## config.mk

```make
export PLATFORM = asap7
export DESIGN_NAME = ahb_slave_if_flat
export DESIGN_NICKNAME = d
export VERILOG_FILES = /design/src/rtl/ahb_pkg.sv /design/src/rtl/ahb_slave_if_if.sv /design/src/rtl/ahb_strb_gen.sv /design/src/rtl/ahb_slave_if.sv /design/src/flat_wrapper.sv
export SDC_FILE = /design/constraint.sdc
export NUM_CORES = 1
export LEC_CHECK = 0
export BUFFER_PORTS_ARGS = -buffer_cell BUFx2_ASAP7_75t_R
export CORE_MARGIN = 1.5
export CORE_UTILIZATION = 47
export CORNER = TC
export DETAILED_ROUTE_END_ITERATION = 8
export PLACE_DENSITY = 0.88
export SLEW_MARGIN = 20
export SYNTH_ARGS = -nofsm -noshare
export SYNTH_HDL_FRONTEND = slang
export SYNTH_HIERARCHICAL = 1
export SYNTH_MINIMUM_KEEP_SIZE = 0
export SYNTH_SLANG_ARGS = --single-unit
```

## constraint.sdc

```tcl
# times in ps, capacitances in fF
create_clock -name ahb_clk_in -period 545 [get_ports ahb_clk_in]
set_input_delay 81.75 -clock ahb_clk_in [delete_from_list [all_inputs] [get_ports ahb_clk_in]]
set_output_delay 81.75 -clock ahb_clk_in [all_outputs]
set_load 1 [all_outputs]
```

## src/rtl/ahb_pkg.sv

```systemverilog
// Shared AHB-Lite encodings and slave state indices, used by ahb_slave_if and ahb_master_if.
package ahb_pkg;

  localparam logic [1:0] HTRANS_IDLE   = 2'b00;
  localparam logic [1:0] HTRANS_BUSY   = 2'b01;
  localparam logic [1:0] HTRANS_NONSEQ = 2'b10;
  localparam logic [1:0] HTRANS_SEQ    = 2'b11;

  localparam logic [2:0] HBURST_SINGLE = 3'd0;
  localparam logic [2:0] HBURST_INCR   = 3'd1;
  localparam logic [2:0] HBURST_WRAP4  = 3'd2;
  localparam logic [2:0] HBURST_INCR4  = 3'd3;
  localparam logic [2:0] HBURST_WRAP8  = 3'd4;
  localparam logic [2:0] HBURST_INCR8  = 3'd5;
  localparam logic [2:0] HBURST_WRAP16 = 3'd6;
  localparam logic [2:0] HBURST_INCR16 = 3'd7;

  localparam logic HRESP_OKAY  = 1'b0;
  localparam logic HRESP_ERROR = 1'b1;

  localparam int unsigned S_IDLE_IDX   = 0;
  localparam int unsigned S_ACCESS_IDX = 1;
  localparam int unsigned S_ERR1_IDX   = 2;
  localparam int unsigned S_ERR2_IDX   = 3;

  typedef enum logic [3:0] {
    ST_IDLE   = 4'(1 << S_IDLE_IDX),
    ST_ACCESS = 4'(1 << S_ACCESS_IDX),
    ST_ERR1   = 4'(1 << S_ERR1_IDX),
    ST_ERR2   = 4'(1 << S_ERR2_IDX)
  } slv_state_t;

  // NONSEQ and SEQ carry a real transfer; IDLE and BUSY do not.
  function automatic logic trans_active(input logic [1:0] trans);
    return (trans == HTRANS_NONSEQ) || (trans == HTRANS_SEQ);
  endfunction

endpackage

```

## src/rtl/ahb_slave_if_if.sv

```systemverilog
// AHB-Lite bus signals seen by one slave: master drives address/data phase, slave returns response.
interface ahb_slave_if_if #(
  parameter int unsigned AHB_ADDR_WIDTH = 32,
  parameter int unsigned AHB_DATA_WIDTH = 32
);
  logic                      ahb_sel_in;
  logic [AHB_ADDR_WIDTH-1:0] ahb_addr_in;
  logic [1:0]                ahb_trans_in;
  logic [2:0]                ahb_burst_in;
  logic [2:0]                ahb_size_in;
  logic                      ahb_write_in;
  logic [AHB_DATA_WIDTH-1:0] ahb_wdata_in;
  logic                      ahb_ready_in;
  logic                      ahb_readyout_out;
  logic                      ahb_resp_out;
  logic [AHB_DATA_WIDTH-1:0] ahb_rdata_out;

  modport slave (
    input  ahb_sel_in, ahb_addr_in, ahb_trans_in, ahb_burst_in, ahb_size_in,
           ahb_write_in, ahb_wdata_in, ahb_ready_in,
    output ahb_readyout_out, ahb_resp_out, ahb_rdata_out
  );

  modport master (
    output ahb_sel_in, ahb_addr_in, ahb_trans_in, ahb_burst_in, ahb_size_in,
           ahb_write_in, ahb_wdata_in, ahb_ready_in,
    input  ahb_readyout_out, ahb_resp_out, ahb_rdata_out
  );
endinterface

```

## src/rtl/ahb_strb_gen.sv

```systemverilog
// Byte-lane strobe from transfer size and low address bits; lanes beyond the bus width are dropped.
module ahb_strb_gen #(
  parameter int unsigned AHB_DATA_WIDTH = 32
) (
  input  logic [2:0]                  size_in,
  input  logic [2:0]                  addr_in,
  output logic [AHB_DATA_WIDTH/8-1:0] strb_out
);
  localparam int unsigned LANES = AHB_DATA_WIDTH / 8;

  // Lane i is enabled when it falls inside [offset, offset + bytes).
  always_comb begin
    int unsigned off;
    int unsigned bytes;
    off      = 32'(addr_in) & (LANES - 1);
    bytes    = 32'd1 << size_in;
    strb_out = '0;
    for (int unsigned i = 0; i < LANES; i++) begin
      strb_out[i] = (i >= off) && (i < off + bytes);
    end
  end
endmodule

```

## src/rtl/ahb_slave_if.sv

```systemverilog
// AHB-Lite slave front end: turns each accepted transfer into one request/ack beat on the backend port.
module ahb_slave_if
  import ahb_pkg::*;
#(
  parameter int unsigned AHB_ADDR_WIDTH   = 32,
  parameter int unsigned AHB_DATA_WIDTH   = 32,
  parameter int unsigned AHB_WAIT_TIMEOUT = 6
) (
  input  logic                        ahb_clk_in,
  input  logic                        ahb_rst_in,
  ahb_slave_if_if.slave               ahb,
  output logic                        other_valid_out,
  output logic [AHB_ADDR_WIDTH-1:0]   other_addr_out,
  output logic                        other_write_out,
  output logic [2:0]                  other_size_out,
  output logic [2:0]                  other_burst_out,
  output logic [AHB_DATA_WIDTH/8-1:0] other_strb_out,
  output logic [AHB_DATA_WIDTH-1:0]   other_wdata_out,
  input  logic                        other_ready_in,
  input  logic                        other_error_in,
  input  logic [AHB_DATA_WIDTH-1:0]   other_rdata_in
);
  localparam int unsigned WCNT_W = $clog2(AHB_WAIT_TIMEOUT + 1);
  localparam logic [WCNT_W-1:0] WCNT_LAST = WCNT_W'(AHB_WAIT_TIMEOUT - 1);
  localparam logic [WCNT_W-1:0] WCNT_MAX  = WCNT_W'(AHB_WAIT_TIMEOUT);

  slv_state_t                state_q, state_d, accept_state;
  logic [WCNT_W-1:0]         wait_cnt_q;
  logic                      accept, size_bad, addr_bad, load;
  logic                      readyout, resp;
  logic [AHB_DATA_WIDTH-1:0] rdata;

  // Classify the address phase on the bus: nothing, a legal transfer, or one that must error.
  always_comb begin
    int unsigned align_mask;
    accept       = ahb.ahb_sel_in & ahb.ahb_ready_in & trans_active(ahb.ahb_trans_in);
    size_bad     = (32'd8 << ahb.ahb_size_in) > AHB_DATA_WIDTH;
    align_mask   = (32'd1 << ahb.ahb_size_in) - 32'd1;
    addr_bad     = (ahb.ahb_addr_in & AHB_ADDR_WIDTH'(align_mask)) != '0;
    accept_state = !accept ? ST_IDLE : ((size_bad | addr_bad) ? ST_ERR1 : ST_ACCESS);
  end

  // State register.
  always_ff @(posedge ahb_clk_in or posedge ahb_rst_in) begin
    if (ahb_rst_in) state_q <= ST_IDLE;
    else            state_q <= state_d;
  end

  // Next state; load marks the cycles where a new address phase may be taken.
  always_comb begin
    state_d = state_q;
    load    = 1'b0;
    unique case (state_q)
      ST_IDLE: begin
        state_d = accept_state;
        load    = accept;
      end
      ST_ACCESS: begin
        // A backend ack in the timeout cycle still completes the transfer normally.
        if (other_ready_in) begin
          if (other_error_in) begin
            state_d = ST_ERR2;
          end else begin
            state_d = accept_state;
            load    = accept;
          end
        end else if (wait_cnt_q == WCNT_LAST) begin
          state_d = ST_ERR1;
        end
      end
      ST_ERR1: state_d = ST_ERR2;
      ST_ERR2: begin
        state_d = accept_state;
        load    = accept;
      end
      default: state_d = ST_IDLE;
    endcase
  end

  // Bus response and backend request, combinational from state and backend ack.
  always_comb begin
    readyout        = 1'b1;
    resp            = HRESP_OKAY;
    rdata           = '0;
    other_valid_out = 1'b0;
    unique case (state_q)
      ST_ACCESS: begin
        other_valid_out = 1'b1;
        readyout        = other_ready_in & ~other_error_in;
        resp            = (other_ready_in & other_error_in) ? HRESP_ERROR : HRESP_OKAY;
        if (other_ready_in & ~other_write_out) rdata = other_rdata_in;
      end
      ST_ERR1: begin
        readyout = 1'b0;
        resp     = HRESP_ERROR;
      end
      ST_ERR2: resp = HRESP_ERROR;
      default: ;
    endcase
  end

  assign ahb.ahb_readyout_out = readyout;
  assign ahb.ahb_resp_out     = resp;
  assign ahb.ahb_rdata_out    = rdata;
  assign other_wdata_out      = other_valid_out ? ahb.ahb_wdata_in : '0;

  // Capture the accepted address phase and count backend wait cycles (saturating).
  always_ff @(posedge ahb_clk_in or posedge ahb_rst_in) begin
    if (ahb_rst_in) begin
      other_addr_out  <= '0;
      other_write_out <= 1'b0;
      other_size_out  <= '0;
      other_burst_out <= '0;
      wait_cnt_q      <= '0;
    end else if (load) begin
      other_addr_out  <= ahb.ahb_addr_in;
      other_write_out <= ahb.ahb_write_in;
      other_size_out  <= ahb.ahb_size_in;
      other_burst_out <= ahb.ahb_burst_in;
      wait_cnt_q      <= '0;
    end else if (state_q == ST_ACCESS && !other_ready_in && wait_cnt_q != WCNT_MAX) begin
      wait_cnt_q <= wait_cnt_q + 1'b1;
    end
  end

  ahb_strb_gen #(.AHB_DATA_WIDTH(AHB_DATA_WIDTH)) u_strb (
    .size_in  (other_size_out),
    .addr_in  (other_addr_out[2:0]),
    .strb_out (other_strb_out)
  );
endmodule

```

## src/flat_wrapper.sv

```systemverilog
// flat-port wrapper written by rule: the top's interface ports become plain ports
module ahb_slave_if_flat import ahb_pkg::*;
#(
  parameter int unsigned AHB_ADDR_WIDTH   = 32,
  parameter int unsigned AHB_DATA_WIDTH   = 32,
  parameter int unsigned AHB_WAIT_TIMEOUT = 6
)
  (ahb_clk_in, ahb_rst_in, other_valid_out, other_addr_out, other_write_out, other_size_out, other_burst_out, other_strb_out, other_wdata_out, other_ready_in, other_error_in, other_rdata_in, ahb_ahb_sel_in, ahb_ahb_addr_in, ahb_ahb_trans_in, ahb_ahb_burst_in, ahb_ahb_size_in, ahb_ahb_write_in, ahb_ahb_wdata_in, ahb_ahb_ready_in, ahb_ahb_readyout_out, ahb_ahb_resp_out, ahb_ahb_rdata_out);
  ahb_slave_if_if #(.AHB_ADDR_WIDTH(AHB_ADDR_WIDTH), .AHB_DATA_WIDTH(AHB_DATA_WIDTH)) ahb_i ();
  input  logic ahb_clk_in;
  input  logic ahb_rst_in;
  output logic other_valid_out;
  output logic [AHB_ADDR_WIDTH-1:0] other_addr_out;
  output logic other_write_out;
  output logic [2:0] other_size_out;
  output logic [2:0] other_burst_out;
  output logic [AHB_DATA_WIDTH/8-1:0] other_strb_out;
  output logic [AHB_DATA_WIDTH-1:0] other_wdata_out;
  input  logic other_ready_in;
  input  logic other_error_in;
  input  logic [AHB_DATA_WIDTH-1:0] other_rdata_in;
  input wire logic [$bits(ahb_i.ahb_sel_in)-1:0] ahb_ahb_sel_in;
  input wire logic [$bits(ahb_i.ahb_addr_in)-1:0] ahb_ahb_addr_in;
  input wire logic [$bits(ahb_i.ahb_trans_in)-1:0] ahb_ahb_trans_in;
  input wire logic [$bits(ahb_i.ahb_burst_in)-1:0] ahb_ahb_burst_in;
  input wire logic [$bits(ahb_i.ahb_size_in)-1:0] ahb_ahb_size_in;
  input wire logic [$bits(ahb_i.ahb_write_in)-1:0] ahb_ahb_write_in;
  input wire logic [$bits(ahb_i.ahb_wdata_in)-1:0] ahb_ahb_wdata_in;
  input wire logic [$bits(ahb_i.ahb_ready_in)-1:0] ahb_ahb_ready_in;
  output wire logic [$bits(ahb_i.ahb_readyout_out)-1:0] ahb_ahb_readyout_out;
  output wire logic [$bits(ahb_i.ahb_resp_out)-1:0] ahb_ahb_resp_out;
  output wire logic [$bits(ahb_i.ahb_rdata_out)-1:0] ahb_ahb_rdata_out;
  assign ahb_i.ahb_sel_in = ahb_ahb_sel_in;
  assign ahb_i.ahb_addr_in = ahb_ahb_addr_in;
  assign ahb_i.ahb_trans_in = ahb_ahb_trans_in;
  assign ahb_i.ahb_burst_in = ahb_ahb_burst_in;
  assign ahb_i.ahb_size_in = ahb_ahb_size_in;
  assign ahb_i.ahb_write_in = ahb_ahb_write_in;
  assign ahb_i.ahb_wdata_in = ahb_ahb_wdata_in;
  assign ahb_i.ahb_ready_in = ahb_ahb_ready_in;
  assign ahb_ahb_readyout_out = ahb_i.ahb_readyout_out;
  assign ahb_ahb_resp_out = ahb_i.ahb_resp_out;
  assign ahb_ahb_rdata_out = ahb_i.ahb_rdata_out;
  ahb_slave_if #(.AHB_ADDR_WIDTH(AHB_ADDR_WIDTH), .AHB_DATA_WIDTH(AHB_DATA_WIDTH), .AHB_WAIT_TIMEOUT(AHB_WAIT_TIMEOUT)) u_core (.ahb_clk_in(ahb_clk_in), .ahb_rst_in(ahb_rst_in), .ahb(ahb_i), .other_valid_out(other_valid_out), .other_addr_out(other_addr_out), .other_write_out(other_write_out), .other_size_out(other_size_out), .other_burst_out(other_burst_out), .other_strb_out(other_strb_out), .other_wdata_out(other_wdata_out), .other_ready_in(other_ready_in), .other_error_in(other_error_in), .other_rdata_in(other_rdata_in));
endmodule
```

==> flow_metrics.env, run 1 <==
export IMPL_synth_top_cell_by_area="DFFASRHQNx1"
export IMPL_globalRoutem2Util_pct=19.0
export IMPL_portBuffers=219
export IMPL_wire_length_of_the_first_global_routing_pass_um=1780
export IMPL_cts_sinks=46
export IMPL_path_clk_slew_ps=44
export IMPL_via_count_of_the_first_global_routing_pass=3402
export IMPL_global_route_peak_usage_layer="M2"
export IMPL_clock_latency_ps=57
export IMPL_gr_total_overflow=0
export IMPL_clock_skew_final_ps=5.91
export IMPL_grt_max_degree=47
export IMPL_place_gp_congestion=0.530
export IMPL_syn_avg_cell_area_um2=0.129
export IMPL_post_cts_setup_buffers=0
export IMPL_power_share_sequential_pct=40.0
export IMPL_dp_final_hpwl_um=990
export IMPL_ff2ff_setup_slack_ps=143
export IMPL_drive_above_1_share_pct=62.6
export IMPL_cts_buffers_inserted=5
export IMPL_post_synth_num_cell_types=29
export IMPL_p_sw_share_pct=33.5
export IMPL_hold_path_startpoint="ahb_ahb_size_in[2]"
export IMPL_antenna_diode_count=0
export IMPL_worst_endpoint_required_ps=463
export IMPL_slew_headroom_pct=30.1
export IMPL_die_width_um=12.2
export IMPL_number_of_nets_in_the_layout=671
export IMPL_total_switching_power_uw=152
export IMPL_m4_usage_pct=6.54
export IMPL_setup_violations=0
export IMPL_async_flop_share_pct=100
export IMPL_min_delay_path_class="primary input to flip-flop"
export IMPL_hold_end="u_core/state_q[2]$_DFFE_PP0P_"
export IMPL_start_util_pct=49.0
export IMPL_netlist_area_um2=40.1
export IMPL_netlist_top_cells_area="DFFASRHQNx1, AND2x2, OA21x2"
export IMPL_post_synth_most_frequent_cells="AND2x2, INVx1, DFFASRHQNx1, OA21x2, OR3x1"
export IMPL_final_hold_viol_count=0
export IMPL_drt_wirelength_per_cell_um=1.89
export IMPL_place_inst=619
export IMPL_num_vias=3678
export IMPL_yosysSeqAreaShare_pct=43.5
export IMPL_wirelength_um=1180
export IMPL_reg2reg_to="u_core/state_q[1]$_DFFE_PP0P_"
export IMPL_vdd_ir_drop_max_mv=2.07
export IMPL_fin_total_pwr_uw=455
export IMPL_syn_to_final_growth_pct=47.0
export IMPL_unrepaired_setup_endpoints_after_global_routing="false"
export IMPL_worst_r2r_path_depth=5
export IMPL_power_report_internal_total_uw=302
export IMPL_track_usage_pct=9.19
export IMPL_n_fill_cell=491
export IMPL_cts_tree="built"
export IMPL_timing_fmax_mhz=2180
export IMPL_vias_per_cell=5.87
export IMPL_antenna_violating_nets_post_route=0
export IMPL_total_power_density_per_cell_area_nw_per_um2=7720
export IMPL_rows=33
export IMPL_worstSetupEndpointType="primary output"
export IMPL_clkPwrFrac_pct=13.3
export IMPL_cts_htree_levels=2
export IMPL_worstSetupStartpointType="flip-flop"
export IMPL_maxCapViolations=0
export IMPL_outcome="completed"
export IMPL_postCtsResizedCells=0
export IMPL_post_synth_xor_area_fraction_pct=0.801
export IMPL_timing_critical_path_fanout_max=36
export IMPL_dr_pass1_iters=2
export IMPL_critical_path_class="flip-flop to primary output"
export IMPL_m3_usage_pct=16.2
export IMPL_design_die_area_um2=150
export IMPL_finalMaxSlewViolations=0
export IMPL_yosys_warnings=34
export IMPL_core_area_um2=81.8
export IMPL_synth_comb_area_leader="simple AND/OR/NAND/NOR gates"
export IMPL_post_route_worst_setup_slack_ps=86.5
export IMPL_share_of_the_core_filled_with_cells_pct=72.0
export IMPL_synthSimpleGateAreaFrac_pct=29.3
export IMPL_worstHoldPathCells=3
export IMPL_instances_no_fill=627
export IMPL_post_cts_hold_buffer_count=0
export IMPL_final_period_utilization_pct=84.1
export IMPL_drcViolationCount=0
export IMPL_timing_rr_start="u_core/state_q[3]$_DFFE_PP0P_"
export IMPL_ctsLongestPathBuffers=2
export IMPL_leakage_nw=52.1
export IMPL_pre_cts_ws_ps=123
export IMPL_synthCells=311
export IMPL_dr_first_iter_drc_count=56
export IMPL_timing_critical_path_arrival_ps=377
export IMPL_cts_root_buf="BUFx2"
export IMPL_die_height_um=12.2
export IMPL_share_comb_of_total_power_pct=46.8
export IMPL_worst_pin_slew_ps=224
export IMPL_synth_most_common_cell="AND2x2"
export IMPL_synth_ff_type="DFFASRHQNx1"
export IMPL_min_tclk_post_route_ps=458
export IMPL_top_level_pins=221
export IMPL_synth_compound_gate_area_share_pct=15.2
export IMPL_timing_setup_tns_ps=0
export IMPL_synthesis_stage_register_bit_count=46
export IMPL_yosysTopAreaCellShare_pct=43.5
export IMPL_synth_adder_area_share_pct=0
how the worst max path moves through the flow:
stage                                       start                             to  slack, ps  cells after the start
detailed placement                 other_ready_in  u_core/state_q[1]$_DFFE_PP0P_        123                      6
global route        u_core/state_q[1]$_DFFE_PP0P_            other_wdata_out[27]         68                      4
finish              u_core/state_q[1]$_DFFE_PP0P_            other_wdata_out[10]         87                      4
global placement                   other_ready_in  u_core/state_q[1]$_DFFE_PP0P_        126                      6
floorplan           u_core/state_q[1]$_DFFE_PP0P_            other_wdata_out[22]        244                      5
CTS                 u_core/state_q[1]$_DFFE_PP0P_            other_wdata_out[13]         88                      4
power groups by stage:
| stage | clock (mW) | combinational (mW) | sequential, mW |
|---|---|---|---|
| global placement | 0 | 0.211 | 0.185 |
| detailed placement | 0 | 0.214 | 0.186 |
| global route | 0.0626 | 0.226 | 0.184 |
| floorplan | 0 | 0.147 | 0.182 |
| finish | 0.0603 | 0.213 | 0.182 |
| CTS | 0.0605 | 0.215 | 0.182 |
routing by layer:
metal	wire length, um	share of wire [%]	vias to the layer above
M4	202	17	91
M3	476	40	318
M1	-	-	1436
M6	0	0	0
M5	85	7.2	0
M7	0	0	-
M2	419	35	1833
state kept, by name, indices dropped and copies added (netlist names):
signal	count
u_core/other_size_out	3
u_core/state_q	4
u_core/other_write_out	1
u_core/wait_cnt_q	3
u_core/other_burst_out	3
u_core/other_addr_out	32
cells in the final DEF, fill, tap and decap left out:
cell          Yosys  layout
OA211x2           4       4
AND2x2           68      68
AOI211x1          1       1
CKINVDCx5p33      0       1
BUFx2            12     224
OR4x1             2       2
TIEHIx1           1      46
NOR2x2            1       1
NAND3x1           2       2
AND4x1            4       4
INVx1            49      48
OAI22x1           1       1
BUFx10            0       2
AO21x2            1       1
NAND2x1           2       2
OA21x2           42      42
NOR2x1            4       4
OAI21x1           1       1
AND3x1            4       4
BUFx3             4       1
AO21x1            5       5
AOI21x1           2       2
XOR2x2            1       1
OR2x2             2       2
AO32x2            1       1
OR3x1            42      42
DFFASRHQNx1      46      46
XNOR2x2           1       1
INVx2             1       2
cells by family (layout without fill, tap and decap cells):
kind of cell | Yosys count | count (layout)
compound gates | 58 | 58
xor+xnor | 2 | 2
buf+inv | 73 | 278
flops | 46 | 46
other cells | 1 | 46
simple gates | 131 | 131
critical path, cell delays in order (launching register included):
cell and delay (ps):
DFFASRHQNx1 84, INVx1 36, AND4x1 128, AND2x2 47, BUFx2 20
through the flow:
stage / hold WS, ps / instance area (um2)
floorplan: 74.0 / 42.0
global placement: 72.4 / 57.8
detailed placement: 72.1 / 57.8
CTS: 39.1 / 58.9
global route: 38.6 / 58.9
finish: 39.6 / 58.9
area by class of cell:
| type | instances | area [um2] | area share, % |
|---|---|---|---|
| tie | 46 | 2.01 | 3.42 |
| clock inverter | 1 | 0.321 | 0.545 |
| tap | 66 | 1.92 | 3.27 |
| inverter | 50 | 2.22 | 3.76 |
| sequential | 46 | 17.4 | 29.6 |
| multi-input combinational | 191 | 18.2 | 30.8 |
| clock buffer | 7 | 0.773 | 1.31 |
| timing repair buffer | 220 | 16.1 | 27.3 |
(Power assumes the default switching activity.)
==> run 2, diff against run 1 <==
ABC_AREA = 1   (was unset)
CORE_UTILIZATION = 40   (was 47)
PLACE_DENSITY = 0.79   (was 0.88)
clock period = 406 ps   (was 545 ps; I/O delays follow)
==> run 2 against run 1 <==
Effect of this change:
- sequential power grew 43%
- combinational power rose by 21%
- power grew 29%
- non-clock buffer count is 2 higher
- clock power rose by 18%
- register-to-register slack lost 67 ps
- worst hold slack got worse by 31 ps
- worst setup slack worse by 63 ps
- sequential share of layout area is 1.4 points lower
- critical endpoint is now other_wdata_out[17]
==> flow_metrics.env, run 2 <==
export IMPL_outcome="completed"
export IMPL_largest_reg_flops=32
export IMPL_post_cts_setup_buffers=0
export IMPL_syn_to_final_growth_pct=45.0
export IMPL_wirelength_um=1260
export IMPL_timing_setup_tns_ps=0
export IMPL_dp_final_hpwl_um=1090
export IMPL_post_route_worst_setup_slack_ps=23.8
export IMPL_die_width_um=13.3
export IMPL_cts_root_buf="BUFx2"
export IMPL_track_usage_pct=8.38
export IMPL_post_synth_most_frequent_cells="INVx1, DFFASRHQNx1, AND2x2, AOI21x1, AND3x1"
export IMPL_cts_buffers_inserted=5
export IMPL_timing_critical_path_arrival_ps=321
export IMPL_biggestRegsByFlops="u_core/other_addr_out (32), u_core/state_q (4)"
export IMPL_timing_critical_path_fanout_max=66
export IMPL_design_die_area_um2=177
export IMPL_fin_area_um2=61.7
export IMPL_share_of_the_core_filled_with_cells_pct=60.2
export IMPL_min_delay_path_class="primary input to async pin"
export IMPL_slew_headroom_pct=44.5
export IMPL_cp_startpoint="u_core/state_q[3]$_DFFE_PP0P_"
export IMPL_dr_first_iter_drc_count=42
export IMPL_grt_max_degree=84
export IMPL_yosys_warnings=34
export IMPL_worst_pin_slew_ps=178
export IMPL_die_height_um=13.3
export IMPL_max_flop_register="u_core/other_addr_out"
export IMPL_synth_ff_type="DFFASRHQNx1"
export IMPL_critical_path_class="flip-flop to primary output"
export IMPL_final_hold_viol_count=0
export IMPL_place_inst=647
export IMPL_netlist_top_cells_area="DFFASRHQNx1, AOI21x1, AND2x2"
export IMPL_antenna_diode_count=0
export IMPL_post_synth_num_cell_types=22
export IMPL_ctsLongestPathBuffers=2
export IMPL_via_count_of_the_first_global_routing_pass=3409
export IMPL_synthCells=325
export IMPL_core_area_um2=102
export IMPL_antenna_violating_nets_post_route=0
export IMPL_synth_most_common_cell="INVx1"
export IMPL_worstSetupStartpointType="flip-flop"
export IMPL_worst_r2r_path_depth=8
export IMPL_vias_per_cell=5.67
export IMPL_synthesis_stage_register_bit_count=46
export IMPL_vdd_ir_drop_max_mv=3.10
export IMPL_timing_fmax_mhz=2620
export IMPL_place_gp_congestion=0.539
export IMPL_wire_length_of_the_first_global_routing_pass_um=1920
export IMPL_dr_pass1_iters=3
export IMPL_ff2ff_setup_slack_ps=76
export IMPL_final_period_utilization_pct=94.1
export IMPL_crit_family="simple AND/OR/NAND/NOR gates"
export IMPL_timing_critical_path_depth=5
export IMPL_cts_htree_levels=2
export IMPL_cts_sinks=46
export IMPL_total_power_density_per_cell_area_nw_per_um2=9520
export IMPL_area_of_combinational_cells_with_multiple_inputs_um2=20.4
export IMPL_yosysTopAreaCellShare_pct=41.0
export IMPL_drt_wirelength_per_cell_um=1.92
export IMPL_timing_critical_path_buf_inv=2
export IMPL_gr_total_overflow=0
export IMPL_clock_skew_final_ps=4.13
export IMPL_leakage_nw=51.1
export IMPL_fin_total_pwr_uw=588
export IMPL_portBuffers=219
export IMPL_number_of_nets_in_the_layout=691
export IMPL_synth_top_cell_by_area="DFFASRHQNx1"
export IMPL_pre_cts_ws_ps=93.1
export IMPL_path_clk_slew_ps=44
export IMPL_async_flop_share_pct=100
export IMPL_instances_no_fill=655
export IMPL_unrepaired_setup_endpoints_after_global_routing="false"
export IMPL_syn_avg_cell_area_um2=0.131
export IMPL_cp_slowest_cell="DFFASRHQNx1"
export IMPL_finalMaxSlewViolations=0
export IMPL_maxCapViolations=0
export IMPL_min_tclk_post_route_ps=382
export IMPL_timing_critical_path_cells="NAND2x1, NOR2x1, BUFx6f, AND2x2, BUFx2"
export IMPL_drcViolationCount=0
export IMPL_num_vias=3714
export IMPL_postCtsResizedCells=0
export IMPL_worstSetupEndpointType="primary output"
export IMPL_setup_violations=0
export IMPL_reg2reg_to="u_core/other_addr_out[6]$_DFFE_PP0P_"
export IMPL_yosysSeqAreaShare_pct=41.0
export IMPL_netlist_area_um2=42.6
export IMPL_cts_tree="built"
export IMPL_layout_commonest_cell="BUFx2"
export IMPL_clock_latency_ps=55
export IMPL_drive_above_1_share_pct=49.2
export IMPL_critPathCapture="other_wdata_out[17]"
export IMPL_n_fill_cell=598
export IMPL_final_hold_worst_slack_ps=8.08
export IMPL_start_util_pct=41.5
export IMPL_top_level_pins=221
export IMPL_placed_standard_cell_area_um2=61.0
export IMPL_timing_rr_start="u_core/state_q[2]$_DFFE_PP0P_"
export IMPL_cp_slowest_stage_delay_ps=84
export IMPL_rows=37
export IMPL_worst_endpoint_required_ps=345
export IMPL_most_common_layout_cells="BUFx2, INVx1, DFFASRHQNx1, TIEHIx1, AND2x2"
export IMPL_ff_latch_area_um2=17.4
export IMPL_post_cts_hold_buffer_count=0
-- run 2: changes by cell type after synthesis, sizes merged, moves of 8 or more --
cell,previous run,this run
AND3,4,36
AND2,68,40
OA21,42,0
NOR2,5,42
INV,50,58
OAI21,1,11
NAND2,2,18
OR3,42,2
AOI21,2,38
-- run 2: worst min-delay path by stage --
| stage | to | from | slack [ps] |
|---|---|---|---|
| floorplan | u_core/other_addr_out[10]$_DFFE_PP0P_ | u_core/other_addr_out[10]$_DFFE_PP0P_ | 56 |
| global placement | u_core/other_addr_out[12]$_DFFE_PP0P_ | u_core/other_addr_out[12]$_DFFE_PP0P_ | 58 |
| detailed placement | u_core/other_addr_out[25]$_DFFE_PP0P_ | u_core/other_addr_out[25]$_DFFE_PP0P_ | 58 |
| CTS | u_core/other_addr_out[11]$_DFFE_PP0P_ | ahb_rst_in | 7 |
| global route | u_core/other_burst_out[2]$_DFFE_PP0P_ | ahb_rst_in | 3 |
| finish | u_core/other_burst_out[2]$_DFFE_PP0P_ | ahb_rst_in | 8 |
-- run 2: logic make-up after synthesis --
family,count (synthesis),synth area share [%]
AOI/OAI and AO/OA,55,14.7
xor gates and xnor gates,1,0.377
buffers and inverters,77,11.0
DFF,46,41.0
other,1,0.103
and+or+nand+nor,145,32.9
-- run 2: where the power goes --
group          switching, mW  internal, mW  leakage, nW
clock                 0.0442        0.0269        0.844
sequential            0.0447         0.215         8.39
combinational          0.134         0.123         41.8
total                  0.223         0.365         51.1
-- run 2: routing by layer --
layer / wire [um] / track usage (%) / vias up
M1: - / - / 1460
M2: 445 / 17.5 / 1876
M3: 498 / 14.5 / 320
M4: 255 / 7.25 / 58
M5: 58 / 2.48 / 0
M6: 0 / 0 / 0
M7: 0 / 0 / -
-- run 2: area by class of cell --
class | count | area share [%]
clock buffers | 7 | 1.04
clock inverters | 1 | 0.165
inverters | 58 | 4.16
multi-input cells | 201 | 33.1
flip-flops and latches | 46 | 28.2
well taps | 74 | 3.50
tie cells | 46 | 3.26
repair buffers | 222 | 26.6
==> run 3, diff against run 2 <==
CORE_UTILIZATION = 48   (was 40)
PLACE_DENSITY = 0.88   (was 0.79)
clock period = 440 ps   (was 406 ps; I/O delays follow)
==> run 3 against run 2 <==
Effect of this change:
- non-clock buffer count shrank 1
- global-route usage grew 0.78 points
- power shrank 6.8%
- sequential power shrank 8%
- utilization grew 11 points
- sequential share of layout area grew 0.074 points
- combinational power shrank 7.8%
- clock power is essentially flat
- critical path type unchanged
- largest cell class unchanged
- largest power group unchanged
- highest routed layer unchanged
==> flow_metrics.env, run 3 (synthesis results as in run 2) <==
export IMPL_timing_rr_start="u_core/state_q[2]$_DFFE_PP0P_"
export IMPL_timing_critical_path_fanout_max=58
export IMPL_cp_slowest_cell="DFFASRHQNx1"
export IMPL_track_usage_pct=9.16
export IMPL_max_flop_register="u_core/other_addr_out"
export IMPL_worst_r2r_path_depth=8
export IMPL_wirelength_um=1200
export IMPL_via_count_of_the_first_global_routing_pass=3510
export IMPL_drt_m2_wl_um=381
export IMPL_crit_family="simple AND/OR/NAND/NOR gates"
export IMPL_antenna_diode_count=0
export IMPL_maxCapViolations=0
export IMPL_power_share_sequential_pct=43.8
export IMPL_gr_total_overflow=0
export IMPL_worstSetupStartpointType="flip-flop"
export IMPL_cts_htree_levels=2
export IMPL_clkPwrFrac_pct=13.0
export IMPL_antenna_violating_nets_post_route=0
export IMPL_share_comb_of_total_power_pct=43.2
export IMPL_leakage_nw=51.1
export IMPL_vias_per_cell=5.74
export IMPL_top_level_pins=221
export IMPL_final_period_utilization_pct=90.7
export IMPL_worstSetupEndpointType="primary output"
export IMPL_cts_root_buf="BUFx2"
export IMPL_largest_reg_flops=32
export IMPL_power_report_internal_total_uw=343
export IMPL_start_util_pct=49.4
export IMPL_m4RoutedLength_um=225
export IMPL_cts_sinks=46
export IMPL_die_height_um=12.4
export IMPL_vdd_ir_drop_max_mv=2.26
export IMPL_path_clk_slew_ps=42
export IMPL_rows=34
export IMPL_post_cts_setup_buffers=0
export IMPL_setup_violations=0
export IMPL_ff2ff_setup_slack_ps=106
export IMPL_worst_endpoint_required_ps=374
export IMPL_dr_first_iter_drc_count=37
export IMPL_critPathCapture="ahb_ahb_rdata_out[24]"
export IMPL_ctsLongestPathBuffers=2
export IMPL_n_fill_cell=489
export IMPL_fin_area_um2=61.6
export IMPL_cts_buffers_inserted=5
export IMPL_timing_critical_path_depth=6
export IMPL_timing_critical_path_cells="INVx1, NAND2x1, NOR2x1, BUFx6f, AND3x1, BUFx2"
export IMPL_grt_max_degree=84
export IMPL_m3_usage_pct=17.3
export IMPL_total_switching_power_uw=204
export IMPL_timing_setup_tns_ps=0
export IMPL_num_vias=3722
export IMPL_place_inst=640
export IMPL_dr_pass1_iters=3
export IMPL_timing_critical_path_buf_inv=3
export IMPL_clock_skew_final_ps=5.63
export IMPL_biggestRegsByFlops="u_core/other_addr_out (32), u_core/state_q (4)"
export IMPL_total_power_density_per_cell_area_nw_per_um2=8900
export IMPL_cts_tree="built"
export IMPL_unrepaired_setup_endpoints_after_global_routing="false"
export IMPL_instances_no_fill=648
export IMPL_drcViolationCount=0
export IMPL_portBuffers=219
export IMPL_layout_commonest_cell="BUFx2"
export IMPL_slew_headroom_pct=34.7
export IMPL_cp_startpoint="u_core/state_q[1]$_DFFE_PP0P_"
export IMPL_timing_critical_path_arrival_ps=333
export IMPL_outcome="completed"
export IMPL_min_delay_path_class="primary input to flip-flop"
export IMPL_fin_total_pwr_uw=548
export IMPL_globalRoutem2Util_pct=19.4
export IMPL_worst_pin_slew_ps=209
export IMPL_min_tclk_post_route_ps=399
export IMPL_most_common_layout_cells="BUFx2, INVx1, DFFASRHQNx1, TIEHIx1, AND2x2"
export IMPL_postCtsResizedCells=0
export IMPL_dp_final_hpwl_um=1050
export IMPL_clock_latency_ps=56
export IMPL_critical_path_class="flip-flop to primary output"
export IMPL_cp_slowest_stage_delay_ps=72
export IMPL_drt_wirelength_per_cell_um=1.86
export IMPL_placed_standard_cell_area_um2=60.7
export IMPL_timing_fmax_mhz=2510
export IMPL_design_die_area_um2=154
export IMPL_wire_length_of_the_first_global_routing_pass_um=1800
export IMPL_place_gp_congestion=0.522
export IMPL_global_route_peak_usage_layer="M2"
export IMPL_routed_wl_m3_um=503
export IMPL_number_of_nets_in_the_layout=690
export IMPL_drive_above_1_share_pct=49.1
export IMPL_finalMaxSlewViolations=0
export IMPL_die_width_um=12.4
export IMPL_final_hold_viol_count=0
export IMPL_post_cts_hold_buffer_count=0
export IMPL_p_sw_share_pct=37.3
export IMPL_reg2reg_to="u_core/other_addr_out[18]$_DFFE_PP0P_"
export IMPL_core_area_um2=86.3
export IMPL_syn_to_final_growth_pct=44.6
export IMPL_m4_usage_pct=4.87
-- run 3: per-stage QoR --
| step | worst slack [ps] | hold WS (ps) | utilization, % |
|---|---|---|---|
| 5_1_grt | 22.4 | 16.4 | 71.4 |
| 3_5_place_dp | 112 | 58.0 | 70.4 |
| 6_report | 40.9 | 20.3 | 71.4 |
| 3_3_place_gp | 116 | 57.5 | 70.4 |
| 2_1_floorplan | 150 | 56.0 | - |
| 4_1_cts | 41.5 | 19.4 | 71.4 |
-- run 3: worst register-to-register path, stage by stage (launching register included) --
cell         delay [ps]
DFFASRHQNx1          78
INVx2                18
NOR2x1               20
NAND2x2              20
NAND2x2              14
OAI21x1              17
BUFx10               40
NOR2x1               86
AOI21x1              20
-- run 3: how the worst min path moves through the flow --
stage / start / to / slack (ps) / cells past startpoint
after floorplan: u_core/other_addr_out[10]$_DFFE_PP0P_ / u_core/other_addr_out[10]$_DFFE_PP0P_ / 56 / 1
after global placement: u_core/other_addr_out[31]$_DFFE_PP0P_ / u_core/other_addr_out[31]$_DFFE_PP0P_ / 57 / 1
after detailed placement: u_core/other_addr_out[26]$_DFFE_PP0P_ / u_core/other_addr_out[26]$_DFFE_PP0P_ / 58 / 1
after CTS: ahb_ahb_addr_in[28] / u_core/other_addr_out[28]$_DFFE_PP0P_ / 19 / 3
after global routing: ahb_ahb_addr_in[28] / u_core/other_addr_out[28]$_DFFE_PP0P_ / 16 / 3
final: ahb_ahb_burst_in[1] / u_core/other_burst_out[1]$_DFFE_PP0P_ / 20 / 3
-- run 3: metal layers --
layer / part of all wire [%] / up-vias
M5: 7.6 / 0
M2: 32 / 1891
M7: 0 / -
M3: 42 / 289
M6: 0 / 0
M1: - / 1458
M4: 19 / 84
-- run 3: layout make-up --
type	instances	area [um2]	area share, %
clock buffer	7	0.773	1.26
clock inverter	1	0.0729	0.118
inverter	58	2.57	4.17
multi-input combinational	201	20.4	33.2
sequential	46	17.4	28.3
tap	68	1.98	3.22
tie	46	2.01	3.27
timing repair buffer	221	16.3	26.5
-- run 3: power by group through the flow --
stage               logic, mW  clock network, mW  registers, mW
floorplan               0.146                  0          0.239
global placement        0.235                  0          0.244
detailed placement      0.240                  0          0.245
CTS                     0.241             0.0716          0.240
global route            0.252             0.0750          0.244
finish                  0.237             0.0711          0.240
